File: config.mk
export PLATFORM = asap7
export DESIGN_NAME = tt_seq_addsub_acc_flat
export DESIGN_NICKNAME = d
export VERILOG_FILES = /design/src/rtl/tt_seq_addsub_acc_if.sv /design/src/rtl/tt_seq_addsub_acc.sv /design/src/flat_wrapper.sv
export SDC_FILE = /design/constraint.sdc
export NUM_CORES = 1
export LEC_CHECK = 0
export ABC_CLOCK_PERIOD_IN_PS = 1420
export BUFFER_PORTS_ARGS = -buffer_cell BUFx4_ASAP7_75t_R
export CAP_MARGIN = 5
export CORE_ASPECT_RATIO = 1.75
export CORE_UTILIZATION = 63
export CORNER = WC
export DETAILED_ROUTE_END_ITERATION = 16
export PLACE_DENSITY = 0.93
export SLEW_MARGIN = 10
export SYNTH_ARGS = -nofsm -noshare
export SYNTH_HDL_FRONTEND = slang
export SYNTH_SLANG_ARGS = --single-unit
File: constraint.sdc
# times in ps, capacitances in fF
create_clock -name clk -period 1420 [get_ports clk]
set_clock_uncertainty 15 [all_clocks]
set_input_delay 71 -clock clk [delete_from_list [all_inputs] [get_ports clk]]
set_output_delay 71 -clock clk [all_outputs]
set_load 1 [all_outputs]
File: src/rtl/tt_seq_addsub_acc_if.sv
// Request/result bundle for the slice-serial adder/subtractor core.
// The core connects through the slave modport; the requester uses master.
interface tt_seq_addsub_acc_if #(
  parameter int WIDTH = 16
);
  logic             in_valid;
  logic             in_ready;
  logic [WIDTH-1:0] op_a;
  logic [WIDTH-1:0] op_b;
  logic             carry_in;
  logic             sub;
  logic             acc;
  logic             acc_clr;
  logic             out_valid;
  logic             out_ready;
  logic [WIDTH-1:0] sum;
  logic             carry_out;
  logic             overflow;
  logic             busy;

  modport slave (
    input  in_valid, op_a, op_b, carry_in, sub, acc, acc_clr, out_ready,
    output in_ready, out_valid, sum, carry_out, overflow, busy
  );

  modport master (
    output in_valid, op_a, op_b, carry_in, sub, acc, acc_clr, out_ready,
    input  in_ready, out_valid, sum, carry_out, overflow, busy
  );
endinterface

File: src/rtl/tt_seq_addsub_acc.sv
// Slice-serial adder/subtractor with running accumulator.
// Operands are shifted right SLICE bits per RUN cycle; the result is
// shifted in from the top of a working register and copied to the
// visible outputs only when the last slice completes.
//
// state  | meaning
// -------+-----------------------------------------------
// IDLE   | waiting for a request, in_ready high
// RUN    | one slice per cycle, LSB slice first
// DONE   | result presented, waiting for out_ready
module tt_seq_addsub_acc #(
  parameter int WIDTH = 16,
  parameter int SLICE = 4
) (
  input  logic                 clk,
  input  logic                 rst,
  tt_seq_addsub_acc_if.slave   bus
);

  localparam int NSL = WIDTH / SLICE;
  localparam int CW  = (NSL > 1) ? $clog2(NSL) : 1;

  localparam logic [1:0] S_IDLE = 2'd0;
  localparam logic [1:0] S_RUN  = 2'd1;
  localparam logic [1:0] S_DONE = 2'd2;

  generate
    if ((WIDTH % SLICE) != 0) begin : g_bad_slice
      $error("tt_seq_addsub_acc: WIDTH must be a multiple of SLICE");
    end
  endgenerate

  logic [1:0]       r_state;
  logic [CW-1:0]    r_cnt;
  logic [WIDTH-1:0] r_a;
  logic [WIDTH-1:0] r_bx;
  logic             r_c;
  logic             r_a_msb;
  logic             r_bx_msb;
  logic [WIDTH-1:0] r_work;
  logic [WIDTH-1:0] r_sum;
  logic             r_cout;
  logic             r_ovf;
  logic [WIDTH-1:0] r_acc;
  logic             r_out_valid;

  logic [WIDTH-1:0] w_a_sel;
  logic [WIDTH-1:0] w_bx;
  logic [SLICE:0]   w_slice_sum;
  logic [WIDTH-1:0] w_work_next;
  logic             w_last;

  // A clear in the accept cycle wins over the stored accumulator value.
  assign w_a_sel = bus.acc ? (bus.acc_clr ? '0 : r_acc) : bus.op_a;
  assign w_bx    = bus.sub ? ~bus.op_b : bus.op_b;

  assign w_slice_sum = {1'b0, r_a[SLICE-1:0]} + {1'b0, r_bx[SLICE-1:0]}
                     + {{SLICE{1'b0}}, r_c};
  assign w_work_next = (r_work >> SLICE)
                     | (WIDTH'(w_slice_sum[SLICE-1:0]) << (WIDTH - SLICE));
  assign w_last      = (r_cnt == CW'(NSL - 1));

  assign bus.in_ready  = (r_state == S_IDLE);
  assign bus.busy      = (r_state != S_IDLE);
  assign bus.out_valid = r_out_valid;
  assign bus.sum       = r_sum;
  assign bus.carry_out = r_cout;
  assign bus.overflow  = r_ovf;

  // Sequencer, slice datapath and result/accumulator registers.
  always_ff @(posedge clk) begin
    if (rst) begin
      r_state     <= S_IDLE;
      r_cnt       <= '0;
      r_a         <= '0;
      r_bx        <= '0;
      r_c         <= 1'b0;
      r_a_msb     <= 1'b0;
      r_bx_msb    <= 1'b0;
      r_work      <= '0;
      r_sum       <= '0;
      r_cout      <= 1'b0;
      r_ovf       <= 1'b0;
      r_acc       <= '0;
      r_out_valid <= 1'b0;
    end else begin
      case (r_state)
        S_IDLE: begin
          if (bus.acc_clr) r_acc <= '0;
          if (bus.in_valid) begin
            r_a      <= w_a_sel;
            r_a_msb  <= w_a_sel[WIDTH-1];
            r_bx     <= w_bx;
            r_bx_msb <= w_bx[WIDTH-1];
            r_c      <= bus.sub ^ bus.carry_in;
            r_cnt    <= '0;
            r_state  <= S_RUN;
          end
        end
        S_RUN: begin
          r_a    <= r_a >> SLICE;
          r_bx   <= r_bx >> SLICE;
          r_c    <= w_slice_sum[SLICE];
          r_work <= w_work_next;
          r_cnt  <= r_cnt + 1'b1;
          if (w_last) begin
            r_sum       <= w_work_next;
            r_cout      <= w_slice_sum[SLICE];
            r_ovf       <= (r_a_msb == r_bx_msb) & (w_work_next[WIDTH-1] != r_a_msb);
            r_acc       <= w_work_next;
            r_out_valid <= 1'b1;
            r_state     <= S_DONE;
          end
        end
        S_DONE: begin
          if (bus.out_ready) begin
            r_out_valid <= 1'b0;
            r_state     <= S_IDLE;
          end
        end
        default: r_state <= S_IDLE;
      endcase
    end
  end

endmodule

File: src/flat_wrapper.sv
// flat-port wrapper written by rule: the top's interface ports become plain ports
module tt_seq_addsub_acc_flat 
#(
  parameter int WIDTH = 16,
  parameter int SLICE = 4
)
  (clk, rst, bus_in_valid, bus_op_a, bus_op_b, bus_carry_in, bus_sub, bus_acc, bus_acc_clr, bus_out_ready, bus_in_ready, bus_out_valid, bus_sum, bus_carry_out, bus_overflow, bus_busy);
  tt_seq_addsub_acc_if #(.WIDTH(WIDTH)) bus_i ();
  input  logic clk;
  input  logic rst;
  input wire logic [$bits(bus_i.in_valid)-1:0] bus_in_valid;
  input wire logic [$bits(bus_i.op_a)-1:0] bus_op_a;
  input wire logic [$bits(bus_i.op_b)-1:0] bus_op_b;
  input wire logic [$bits(bus_i.carry_in)-1:0] bus_carry_in;
  input wire logic [$bits(bus_i.sub)-1:0] bus_sub;
  input wire logic [$bits(bus_i.acc)-1:0] bus_acc;
  input wire logic [$bits(bus_i.acc_clr)-1:0] bus_acc_clr;
  input wire logic [$bits(bus_i.out_ready)-1:0] bus_out_ready;
  output wire logic [$bits(bus_i.in_ready)-1:0] bus_in_ready;
  output wire logic [$bits(bus_i.out_valid)-1:0] bus_out_valid;
  output wire logic [$bits(bus_i.sum)-1:0] bus_sum;
  output wire logic [$bits(bus_i.carry_out)-1:0] bus_carry_out;
  output wire logic [$bits(bus_i.overflow)-1:0] bus_overflow;
  output wire logic [$bits(bus_i.busy)-1:0] bus_busy;
  assign bus_i.in_valid = bus_in_valid;
  assign bus_i.op_a = bus_op_a;
  assign bus_i.op_b = bus_op_b;
  assign bus_i.carry_in = bus_carry_in;
  assign bus_i.sub = bus_sub;
  assign bus_i.acc = bus_acc;
  assign bus_i.acc_clr = bus_acc_clr;
  assign bus_i.out_ready = bus_out_ready;
  assign bus_in_ready = bus_i.in_ready;
  assign bus_out_valid = bus_i.out_valid;
  assign bus_sum = bus_i.sum;
  assign bus_carry_out = bus_i.carry_out;
  assign bus_overflow = bus_i.overflow;
  assign bus_busy = bus_i.busy;
  tt_seq_addsub_acc #(.WIDTH(WIDTH), .SLICE(SLICE)) u_core (.clk(clk), .rst(rst), .bus(bus_i));
endmodule
After elaboration in Yosys (flattened, before gate mapping)
Index checks and enable logic that the tools add are counted.
Widths: inputs -> output; s select.
- output and inout port bits: 21
- logic and storage cells: 58
- input bits: 40
- register bits after elaboration: 90
- $add $sub $neg: 3
- reduce and logical (&&, ||, !) cells: 10
- equal/unequal tests: 8
- bitwise gates (word level): 4
- mux-type cells: 20
- operators by type and width (operator ; number):
    $mux 16 ; 6
    $pmux 16 s2 ; 3
    $not 16->16 ; 1
    $or 12x16->16 ; 1
    $mux 2 ; 4
    $reduce_and 2->1 ; 4
    $pmux 2 s3 ; 1
    $reduce_and 3->1 ; 2
    $reduce_bool 2->1 ; 3
    $add 4x4->5 ; 1
    $add 5x1->5 ; 1
    $eq 2x2->1 const B ; 2
    $ne 2x2->1 const B ; 2
    $pmux 1 s2 ; 2
    $pmux 2 s2 ; 1
    $mux 1 ; 3
    $add 2x1->2 const B ; 1
    $eq 2x1->1 const B ; 1
    $logic_not 2->1 ; 1
    $ne 2x1->1 const B ; 1
    $and 1x1->1 ; 1
    $eq 1x1->1 ; 1
    $ne 1x1->1 ; 1
    $xor 1x1->1 ; 1

Depth between registers and ports, before layout
Gate-level depths: netlist of run 1.
- word-level depth: 5
- depth in mapped cells: 9

Worst setup path after synthesis of run 1
No wires, ideal clock.
- path kind: reg2reg
- start point: register u_core.r_bx[0]
- end point: register u_core.r_work[14]
- stages on the path, launching flop included: 10
- data arrival time: 423.9 ps
- clock period less this slack: 466.5 ps
- slack: 953.5 ps
- library setup time: 27.6 ps
- path through: DFFHQNx1 -> INVx1 -> FAx1 -> INVx1 -> FAx1 -> XNOR2x2 -> XNOR2x2 -> NAND2x1 -> OA211x2 -> BUFx2
- word-level cells in the longest chain between the ends: 3
- RTL lines (element ; RTL line ; text):
    from (decl) ; tt_seq_addsub_acc.sv:36 ; logic [WIDTH-1:0] r_bx;
    from (signal assigned) ; tt_seq_addsub_acc.sv:93 ; r_bx <= w_bx;
    from (signal assigned) ; tt_seq_addsub_acc.sv:102 ; r_bx <= r_bx >> SLICE;
    $add 4x4->5 ; tt_seq_addsub_acc.sv:57 ; assign w_slice_sum = {1'b0, r_a[SLICE-1:0]} + {1'b0, r_bx[SLICE-1:0]}
    $add 5x1->5 ; tt_seq_addsub_acc.sv:58 ; + {{SLICE{1'b0}}, r_c};
    $or 12x16->16 ; tt_seq_addsub_acc.sv:60 ; | (WIDTH'(w_slice_sum[SLICE-1:0]) << (WIDTH - SLICE));
    to (signal assigned) ; tt_seq_addsub_acc.sv:104 ; r_work <= w_work_next;
    to (decl) ; tt_seq_addsub_acc.sv:40 ; logic [WIDTH-1:0] r_work;
Every way passes these cells.
A chain may end at the register's enable or synchronous reset.

Worst setup path after layout of run 1
- start point: register u_core.r_state[1]
- end point: register u_core.r_sum[15], in the netlist u_core.bus.sum[15]
- word-level cells in the longest chain between the ends: 2
- RTL lines (element ; RTL line ; text):
    from (decl) ; tt_seq_addsub_acc.sv:33 ; logic [1:0] r_state;
    from (signal assigned) ; tt_seq_addsub_acc.sv:73 ; r_state <= S_IDLE;
    from (signal assigned) ; tt_seq_addsub_acc.sv:97 ; r_state <= S_RUN;
    from (signal assigned) ; tt_seq_addsub_acc.sv:112 ; r_state <= S_DONE;
    $eq 2x1->1 ; tt_seq_addsub_acc.sv:87 ; case (r_state)
    $reduce_and 2->1 (no source line) ; -- ;
    to (signal assigned) ; tt_seq_addsub_acc.sv:107 ; r_sum <= w_work_next;
    to (decl) ; tt_seq_addsub_acc.sv:41 ; logic [WIDTH-1:0] r_sum;
Every way passes these cells.

==> results of run 1 <==
logic make-up after synthesis:
kind of cell / Yosys count / share of synthesized area
AND/OR/NAND/NOR: 123 / 0.1703
adder cells (fa/ha/maj): 5 / 0.01247
AO/OA/AOI/OAI: 155 / 0.2832
XOR/XNOR: 20 / 0.04988
buffers and inverters: 89 / 0.09431
flip-flops: 86 / 0.3899
cell usage in the layout, fill, tap and decap left out:
cell type	synthesis	final
DFFHQNx1	86	86
BUFx4	0	69
NAND2x1	54	54
AOI21x1	48	48
INVx1	38	37
OA22x2	36	36
AO21x1	33	33
OR3x1	20	20
NOR2x1	19	19
XNOR2x2	18	18
OR2x2	18	18
OA211x2	17	17
OA21x2	15	15
AND3x1	5	5
AND2x2	4	4
BUFx2	35	4
OAI22x1	3	3
MAJx2	3	3
BUFx4f	1	3
AND2x4	2	2
INVx5	1	2
XOR2x2	2	2
FAx1	2	2
INVx2	0	1
AO22x1	1	1
AOI211x1	1	1
NOR3x1	1	1
OA31x2	1	1
BUFx10	0	1
BUFx24	0	1
area by class of cell:
cell class,instances,area (um^2)
clock inverters,1,0.1021
multi-input cells,303,33.17
flip-flops and latches,86,25.08
inverters,39,1.779
fillers,482,28.71
clock buffers,14,1.823
well taps,98,2.858
repair buffers,64,6.503
state kept, by name, summed over array words and instances (netlist names):
name	flops
u_core.r_a	16
u_core.r_acc	16
u_core.r_c	1
u_core.bus.overflow	1
u_core.r_a_msb	1
u_core.r_cnt	2
u_core.r_bx	16
u_core.r_bx_msb	1
u_core.bus.carry_out	1
u_core.bus.out_valid	1
u_core.bus.sum	16
u_core.r_state	2
u_core.r_work	12
tightest hold or removal path, cell delays in order:
cell and delay, ps:
BUFx4 29, OR3x1 27, AOI21x1 14
final timing paths:
path,from,end,slack (ps),cells past startpoint
hold / removal,bus_out_ready,u_core.r_state[1],8,3
hold reg to reg,u_core.bus.sum[14],u_core.bus.sum[14],65,1
setup / recovery,u_core.r_state[1],u_core.bus.sum[15],878,5
setup reg to reg,u_core.r_state[1],u_core.bus.sum[15],878,5
per-layer routing:
layer / global-route usage / wire, um / up-vias
M1: - / - / 1636
M2: 0.1869 / 364 / 2253
M3: 0.2393 / 681 / 199
M4: 0.02708 / 89 / 47
M5: 0.03187 / 44 / 0
M6: 0 / 0 / 0
M7: 0 / 0 / -
power by group through the flow:
stage	clock, mW	sequential [mW]	combinational (mW)
final	0.0377	0.0615	0.0201
after global routing	0.0393	0.0616	0.0209
after CTS	0.0376	0.0615	0.0199
after detailed placement	0	0.0638	0.0197
after global placement	0	0.0638	0.0195
after floorplan	0	0.0632	0.0177
through the flow:
step	cell area, um^2	setup WS (ps)
after global routing	71.31	859.9
after CTS	71.08	879.2
final	71.31	877.5
after global placement	69.15	897.8
after detailed placement	69.15	888.1
after floorplan	64.31	953.5
synthesized netlist by cell type, drive strengths merged, types with 5 or more instances:
cell type  number  area share
NAND2          54       0.073
AOI21          48       0.087
AND2            6       0.010
INV            39       0.027
XNOR2          18       0.045
BUF            50       0.067
AND3            5      0.0068
OR2            18       0.024
NOR2           19       0.026
DFFHQN         86        0.39
OR3            20       0.027
OA21           15       0.024
OA211          17       0.031
OA22           36       0.082
AO21           33       0.045
==> summary.txt, run 1 <==
Setup path
  – Slowest CP cell: DFFHQNx1
  – CP max FO: 30
  – CP most frequent cell: OR3x1
  – CP top delay family: buffers and inverters
  – Startpoint types: register
  – CP Data Required Time: roughly 1500 ps
  – Critical path cell sequence: INVx1 -> OR3x1 -> BUFx2 -> OR3x1 -> OA211x2
  – Largest stage delay, worst path: about 140 ps
  – Buf/Inv on CP: 2
  – Worst Setup Path Type: reg2reg
  – Crit end category: register
  – Crit path DAT: ~600 ps

Die
  – # rows: 49
  – Die Footprint: 148.1 um^2
  – Initial core utilization: 0.6430
  – Die height: 15.37 um
  – Die extent in x: 9.637 um
  – Core area: between 100 and 150 um^2
  – Num ports: 61

Yosys
  – Mapped Cells: 478
  – Post-synthesis sequential area ratio: 0.3899
  – Mean Syn Cell Area: ~0.13 um^2
  – Number of warnings issued by yosys: 1
  – FF+latch count, synth: between 80 and 90
  – Post-synthesis cell area: 64.31 um^2
  – Count of cell types in the netlist: 29
  – Main synth FF type: DFFHQNx1
  – Syn_nets: 520
  – Ys async rst share: 0

Pwr
  – Clock Power Share: 0.316
  – Int Pwr: 0.08852 mW
  – Register share of total power: 0.515
  – Total power: 0.1193 mW
  – P per Cell Area: around 1700 nW/um^2
  – VDD IR-drop max: 0.0004873 V
  – Sw frac: 0.2504
  – Comb power frac: 0.168
  – P_leak: 887.4 nW
  – Sw power: 0.02987 mW

GRT
  – First-pass GRT wire length: ~1900 um
  – Overflow after GRT: 0
  – GRT Total Usage: 0.1014
  – Vias in the first global route: roughly 4000
  – Largest net degree at the start of global routing: 39

Clock network
  – CTS Hold Bufs: 0
  – Sink Count: 86
  – Clk buf depth: 2
  – Clk slew on worst S/H paths: 37 ps
  – TritonCTS clock tree: done
  – Post-CTS Setup Repair Bufs: 0
  – CTS root buf: BUFx4
  – CTS H-tree depth: 3
  – Cts repair resizes: 0
  – Clock latency at the later pin of the worst-skew pair: roughly 94 ps
  – CTS Buf Count: 9

Timing
  – Slew Limit Fails: 0
  – Worst hold-check slack: 8.407 ps
  – Unrepaired setup endpoints after global routing: no
  – Setup_tns: 0 ps
  – Slew margin rel.: 0.2341
  – Fmax achieved: 1.843 GHz
  – Final hold vios: 0
  – Minimum clock period: around 540 ps
  – Worst-margin pin slew: around 250 ps
  – Tcrit/Tclk final: 0.3820
  – Final Setup Violations: 0

Worst hold path
  – Worst hold-check path type: in2reg

Place
  – Inst Count DP: 588
  – GP Congestion: 0.5306
  – I/O Buffers: 60
  – HPWL after detailed placement: just under 900 um

Layout
  – Nets: roughly 550
  – Final Util: 0.7130
  – Area growth syn-to-layout: 10.88%
  – # diodes: 0
  – Proportion of layout cells with a drive suffix above 1: 0.3886
  – Fin cells: around 610

Detailed routing
  – Via density: slightly below 7
  – Post-route ant nets: 0
  – WL per Instance: a little under 2 um
  – DR vias: between 4000 and 5000
  – 1st-pass router iterations: 3
  – Routed Wire Length: approximately 1200 um
  – Iteration-0 DRC Markers: 84
  – DRC viols: 0

Outcome
  – Status: completed

Run
  – Max Cap Viol: 0
No activity file was read; power rests on OpenSTA's default activity.
==> inputs of run 2 (changes only) <==
--- a/config.mk
+++ b/config.mk
@@ -5,14 +5,15 @@
 export SDC_FILE = /design/constraint.sdc
 export NUM_CORES = 1
 export LEC_CHECK = 0
-export ABC_CLOCK_PERIOD_IN_PS = 1420
+export ABC_AREA = 1
+export ABC_CLOCK_PERIOD_IN_PS = 515
 export BUFFER_PORTS_ARGS = -buffer_cell BUFx4_ASAP7_75t_R
 export CAP_MARGIN = 5
 export CORE_ASPECT_RATIO = 1.75
-export CORE_UTILIZATION = 63
+export CORE_UTILIZATION = 59
 export CORNER = WC
 export DETAILED_ROUTE_END_ITERATION = 16
-export PLACE_DENSITY = 0.93
+export PLACE_DENSITY = 0.88
 export SLEW_MARGIN = 10
 export SYNTH_ARGS = -nofsm -noshare
 export SYNTH_HDL_FRONTEND = slang
==> constraint.sdc (replaced) <==
# times in ps, capacitances in fF
create_clock -name clk -period 515 [get_ports clk]
set_clock_uncertainty 15 [all_clocks]
set_input_delay 25.75 -clock clk [delete_from_list [all_inputs] [get_ports clk]]
set_output_delay 25.75 -clock clk [all_outputs]
set_load 1 [all_outputs]
==> run 2 against run 1 <==
  * Fmax grew 8.1%
  * Die area grew 8.9%
  * Area after synthesis grew 3.8%
  * Global-route usage shrank 0.45 points
  * First-iteration DRC count shrank 20%
  * Utilization shrank 2.8 points
  * Via count grew 8.2%
  * Hold slack lost 5.8 ps
==> summary.txt, run 2 <==
Outcome
  – Status: completed

Setup path
  – Flop2flop setup slack: between 10 and 15 ps
  – Slowest CP cell: FAx1
  – Largest stage delay, worst path: ~120 ps
  – Worst Reg-to-Reg Cells: 7
  – RR Endpoint: u_core.r_acc[13]
  – R2R Path Start: u_core.r_bx[0]
  – Crit end category: register
  – Worst Setup Path Type: reg2reg
  – CP max FO: 3
  – Critical path cell sequence: INVx1 -> FAx1 -> INVx1 -> FAx1 -> NOR2x1 -> AO21x1 -> OA211x2
  – CP Data Required Time: between 500 and 600 ps
  – Crit path DAT: approximately 580 ps
  – Startpoint types: register

Yosys
  – Ys async rst share: 0
  – Post-synth top area cell: DFFHQNx1
  – Syn_nets: approximately 580
  – Main synth FF type: DFFHQNx1
  – Post-synthesis sequential area ratio: 0.3758
  – Top-count cell post-synth: DFFHQNx1
  – Post-synthesis cell area: 66.73 um^2
  – FF+latch count, synth: 86
  – Top-area cell type share of the netlist area: 0.3758
  – Synth top area cells: DFFHQNx1, OA21x2, NOR2x1, BUFx2, AOI21x1
  – Mapped Cells: 534
  – Count of cell types in the netlist: 28
  – Post-synth top cells: DFFHQNx1, INVx1, NOR2x1
  – Mean Syn Cell Area: roughly 0.12 um^2
  – Number of warnings issued by yosys: 1

Timing
  – Fmax achieved: about 2.0 GHz
  – Worst-margin pin slew: approximately 210 ps
  – Minimum clock period: roughly 500 ps
  – Final Setup Violations: 0
  – Slew Limit Fails: 0
  – Tcrit/Tclk final: 0.9744
  – Unrepaired setup endpoints after global routing: no
  – Final hold vios: 0
  – Setup_tns: 0 ps
  – Worst hold-check slack: between 2 and 3 ps
  – Slew margin rel.: 0.3419

Die
  – Die height: between 15 and 20 um
  – Num ports: 61
  – Initial core utilization: 0.6064
  – Die Footprint: ~160 um^2
  – Core area: between 100 and 150 um^2
  – Die extent in x: 10.04 um
  – # rows: 51

Pwr
  – P_leak: 955.1 nW
  – VDD IR-drop max: 0.001544 V
  – P per Cell Area: 4595 nW/um^2
  – Total power: ~0.35 mW

GRT
  – Vias in the first global route: approximately 4400
  – Largest net degree at the start of global routing: just under 60
  – GRT Total Usage: 0.09682
  – First-pass GRT wire length: between 2000 and 2500 um
  – Overflow after GRT: 0

Layout
  – # diodes: 0
  – Proportion of layout cells with a drive suffix above 1: 0.4031
  – Area growth syn-to-layout: 12.98%
  – Most frequent cells in the layout: DFFHQNx1, BUFx4, INVx1, NOR2x1, OA21x2
  – Nets: 615
  – Most common cell after layout, fill and taps aside: DFFHQNx1

Clock network
  – Sink Count: between 80 and 90
  – TritonCTS clock tree: done
  – Clk slew on worst S/H paths: 38 ps
  – Clock latency at the later pin of the worst-skew pair: between 90 and 100 ps
  – Clk buf depth: 2
  – CTS Buf Count: 9
  – CTS H-tree depth: 3
  – CTS root buf: BUFx4
  – Post-CTS Setup Repair Bufs: 0

Place
  – GP Congestion: roughly 0.53
  – HPWL after detailed placement: 923.9 um
  – I/O Buffers: 60

Run
  – Max Cap Viol: 0

Worst hold path
  – Hold Path Sink: u_core.r_a[0]
  – Hold Path Stages: 4
  – Worst hold-check path type: in2reg
  – Hold_sp: bus_acc_clr

Detailed routing
  – DRC viols: 0
  – Post-route ant nets: 0
  – Routed Wire Length: between 1000 and 1500 um
  – DR vias: around 4500
  – 1st-pass router iterations: 4
  – Iteration-0 DRC Markers: 67
  – WL per Instance: ~1.8 um
  – Via density: 6.581
[run 2: per-stage QoR]
stage	worst slack, ps	instances	utilization	instance area, um^2
2_1_floorplan	49.44	534	-	66.73
3_3_place_gp	18.03	640	0.6506	71.60
3_5_place_dp	7.793	640	0.6506	71.60
4_1_cts	1.518	679	0.6842	75.29
5_1_grt	2.926	680	0.6851	75.39
6_report	13.18	680	0.6851	75.39
[run 2: worst max path at each step]
stage / start / endpoint / slack (ps) / cells past startpoint
after floorplan: u_core.r_bx[0] / u_core.r_acc[13] / 49 / 8
after global placement: u_core.r_state[1] / u_core.bus.overflow / 18 / 7
after detailed placement: u_core.r_state[1] / u_core.bus.overflow / 8 / 7
after CTS: u_core.r_state[1] / u_core.bus.sum[15] / 2 / 7
after global routing: u_core.r_bx[0] / u_core.r_acc[13] / 3 / 7
final: u_core.r_bx[0] / u_core.r_acc[13] / 13 / 7
[run 2: logic make-up after synthesis]
family | share of synthesized area
buffers and inverters | 0.1147
XOR/XNOR | 0.04326
AO/OA/AOI/OAI | 0.2880
flip-flops | 0.3758
AND/OR/NAND/NOR | 0.1722
adder cells (fa/ha/maj) | 0.006118
[run 2: layout make-up]
class	count	area (um^2)
multi-input combinational	324	34.09
fill	552	34.66
tap	102	2.974
inverter	63	2.858
timing repair buffer	89	8.384
clock buffer	13	1.750
clock inverter	3	0.2624
sequential	86	25.08
[run 2: what timing repair did]
action,CTS,global route
hold buffers,23,0
setup endpoints to repair,0,4
endpoints found under the hold margin,21,0
resized for setup,0,1
[run 2: worst max-delay path, delay by kind of cell (launching register included)]
kind / cells / cell delay (ps)
fa+ha+maj: 2 / 181
compound gates: 2 / 90
buf+inv: 2 / 66
flops: 1 / 91
simple gates: 1 / 58
[run 2: routing by layer]
metal | global-route usage | vias to the layer above | wire [um]
M1 | - | 1808 | -
M2 | 0.1801 | 2394 | 397
M3 | 0.2252 | 230 | 708
M4 | 0.03189 | 43 | 102
M5 | 0.02727 | 0 | 39
M6 | 0 | 0 | 0
M7 | 0 | - | 0
[run 2: report_power, final]
| part | internal [mW] | switching, mW | leakage [nW] |
|---|---|---|---|
| combinational | 0.0327 | 0.0341 | 693 |
| clock | 0.0529 | 0.0537 | 36.1 |
| sequential | 0.166 | 0.00588 | 226 |
==> inputs of run 3 (changes only) <==
--- a/config.mk
+++ b/config.mk
@@ -13,8 +13,9 @@
 export CORE_UTILIZATION = 59
 export CORNER = WC
 export DETAILED_ROUTE_END_ITERATION = 16
-export PLACE_DENSITY = 0.88
+export PLACE_DENSITY = 0.92
 export SLEW_MARGIN = 10
 export SYNTH_ARGS = -nofsm -noshare
 export SYNTH_HDL_FRONTEND = slang
 export SYNTH_SLANG_ARGS = --single-unit
+export TNS_END_PERCENT = 1
==> run 3 against run 2 <==
  * Critical path depth is the same
  * Hold slack gained 2.1 ps
  * Combinational power grew 0.9%
  * Fmax grew 4.8%
  * Sequential cell count is the same
  * First-iteration DRC count grew 72%
  * Clock power shrank 13%
  * Register-to-register slack gained 23 ps
  * Cell area is essentially flat
  * Via count grew 1.8%
  * Setup slack gained 23 ps
  * Critical endpoint unchanged
==> summary.txt, run 3 (synthesis gave the netlist of run 2 again) <==
Setup path
  – CP max FO: 3
  – Crit end category: register
  – Slowest CP cell: FAx1
  – Critical path cell sequence: INVx1 -> FAx1 -> INVx1 -> FAx1 -> NOR2x1 -> AO21x1 -> OA211x2
  – Crit path DAT: about 560 ps
  – Largest stage delay, worst path: between 100 and 150 ps
  – CP Data Required Time: 591 ps
  – Startpoint types: register
  – Worst Setup Path Type: reg2reg

Timing
  – Slew margin rel.: 0.3703
  – Setup_tns: 0 ps
  – Unrepaired setup endpoints after global routing: no
  – Fmax achieved: ~2.1 GHz
  – Tcrit/Tclk final: 0.9298
  – Worst-margin pin slew: 201.5 ps
  – Final hold vios: 0
  – Minimum clock period: about 480 ps
  – Final Setup Violations: 0
  – Slew Limit Fails: 0
  – Worst hold-check slack: 4.630 ps

Detailed routing
  – 1st-pass router iterations: 4
  – Via density: approximately 6.7
  – DR vias: around 4600
  – Iteration-0 DRC Markers: 115
  – WL per Instance: 1.848 um
  – DRC viols: 0
  – Post-route ant nets: 0
  – Routed Wire Length: about 1300 um

Clock network
  – Clk slew on worst S/H paths: around 37 ps
  – Clock latency at the later pin of the worst-skew pair: around 95 ps
  – CTS Hold Bufs: 26
  – Clk buf depth: 2
  – CTS root buf: BUFx4
  – Post-CTS Setup Repair Bufs: 0
  – CTS H-tree depth: 3
  – CTS Buf Count: 9
  – Cts repair resizes: 0
  – Sink Count: between 80 and 90
  – TritonCTS clock tree: done

Die
  – Core area: 110.1 um^2
  – Initial core utilization: 0.6064
  – Die Footprint: 161.3 um^2
  – Die height: approximately 16 um
  – Num ports: between 60 and 70
  – # rows: between 50 and 60
  – Die extent in x: 10.04 um

Layout
  – Area growth syn-to-layout: 12.93%
  – # fillers: roughly 530
  – FF/Latch Area: approximately 25 um^2
  – Area of the multi-input gates: between 30 and 40 um^2
  – Most common cell after layout, fill and taps aside: DFFHQNx1
  – Fin cells: 684
  – Most frequent cells in the layout: DFFHQNx1, BUFx4, INVx1
  – # diodes: 0
  – Nets: approximately 620
  – Proportion of layout cells with a drive suffix above 1: 0.4072

GRT
  – Overflow after GRT: 0
  – First-pass GRT wire length: between 2000 and 2500 um
  – GRT Total Usage: 0.1004
  – Largest net degree at the start of global routing: between 50 and 60
  – Vias in the first global route: approximately 4400

Pwr
  – Comb power frac: 0.204
  – Clock Power Share: 0.280
  – Register share of total power: 0.516
  – Sw power: 0.09166 mW
  – P_leak: about 950 nW
  – Int Pwr: roughly 0.24 mW
  – Sw frac: 0.2745
  – VDD IR-drop max: 0.001196 V
  – P per Cell Area: 4431 nW/um^2

Run
  – Max Cap Viol: 0

Outcome
  – Status: completed

Worst hold path
  – Worst hold-check path type: in2reg

Place
  – I/O Buffers: 60
  – Inst Count DP: approximately 640
  – GP Congestion: 0.5694
  – HPWL after detailed placement: roughly 940 um
-- run 3: cell type report --
class                           count  area share
Inverter                           63     0.03772
Clock inverter                      2    0.001935
Timing Repair Buffer               94      0.1165
Sequential cell                    86      0.3328
Multi-Input combinational cell    323      0.4512
Tap cell                          102     0.03947
Clock buffer                       14     0.02051
-- run 3: power by group through the flow --
stage | Clock (mW) | Sequential [mW] | Combinational (mW)
2_1_floorplan | 0 | 0.178 | 0.0560
3_3_place_gp | 0 | 0.179 | 0.0637
3_5_place_dp | 0 | 0.179 | 0.0648
4_1_cts | 0.0934 | 0.172 | 0.0677
5_1_grt | 0.0978 | 0.173 | 0.0709
6_report | 0.0934 | 0.172 | 0.0681
-- run 3: metal layers --
metal / track usage / wire [um] / vias up
M1: - / - / 1815
M2: 0.1870 / 389 / 2456
M3: 0.2258 / 707 / 240
M4: 0.02602 / 102 / 45
M5: 0.04571 / 64 / 0
M6: 0 / 0 / 0
M7: 0 / 0 / -
-- run 3: worst paths after layout --
kind,to,cells past startpoint,slack (ps),startpoint
hold / removal,u_core.r_a[1],4,5,bus_acc_clr
hold reg to reg,u_core.r_c,2,83,u_core.r_c
setup reg to reg,u_core.r_acc[13],7,36,u_core.r_bx[0]
setup / recovery,u_core.r_acc[13],7,36,u_core.r_bx[0]
-- run 3: critical path, delay by kind of cell, from the launching register on --
kind	cells	cell delay, ps
flops	1	91
compound gates	2	89
fa+ha+maj	2	167
buf+inv	2	67
simple gates	1	46
-- run 3: stage by stage --
stage,utilization,area (um^2),power (mW),setup WS (ps)
after global placement,0.6522,71.78,0.2423,58.85
after detailed placement,0.6522,71.78,0.2435,42.38
after global routing,0.6848,75.36,0.3416,19.72
after floorplan,-,66.73,0.2339,49.44
final,0.6848,75.36,0.3339,36.13
after CTS,0.6848,75.36,0.3336,37.96
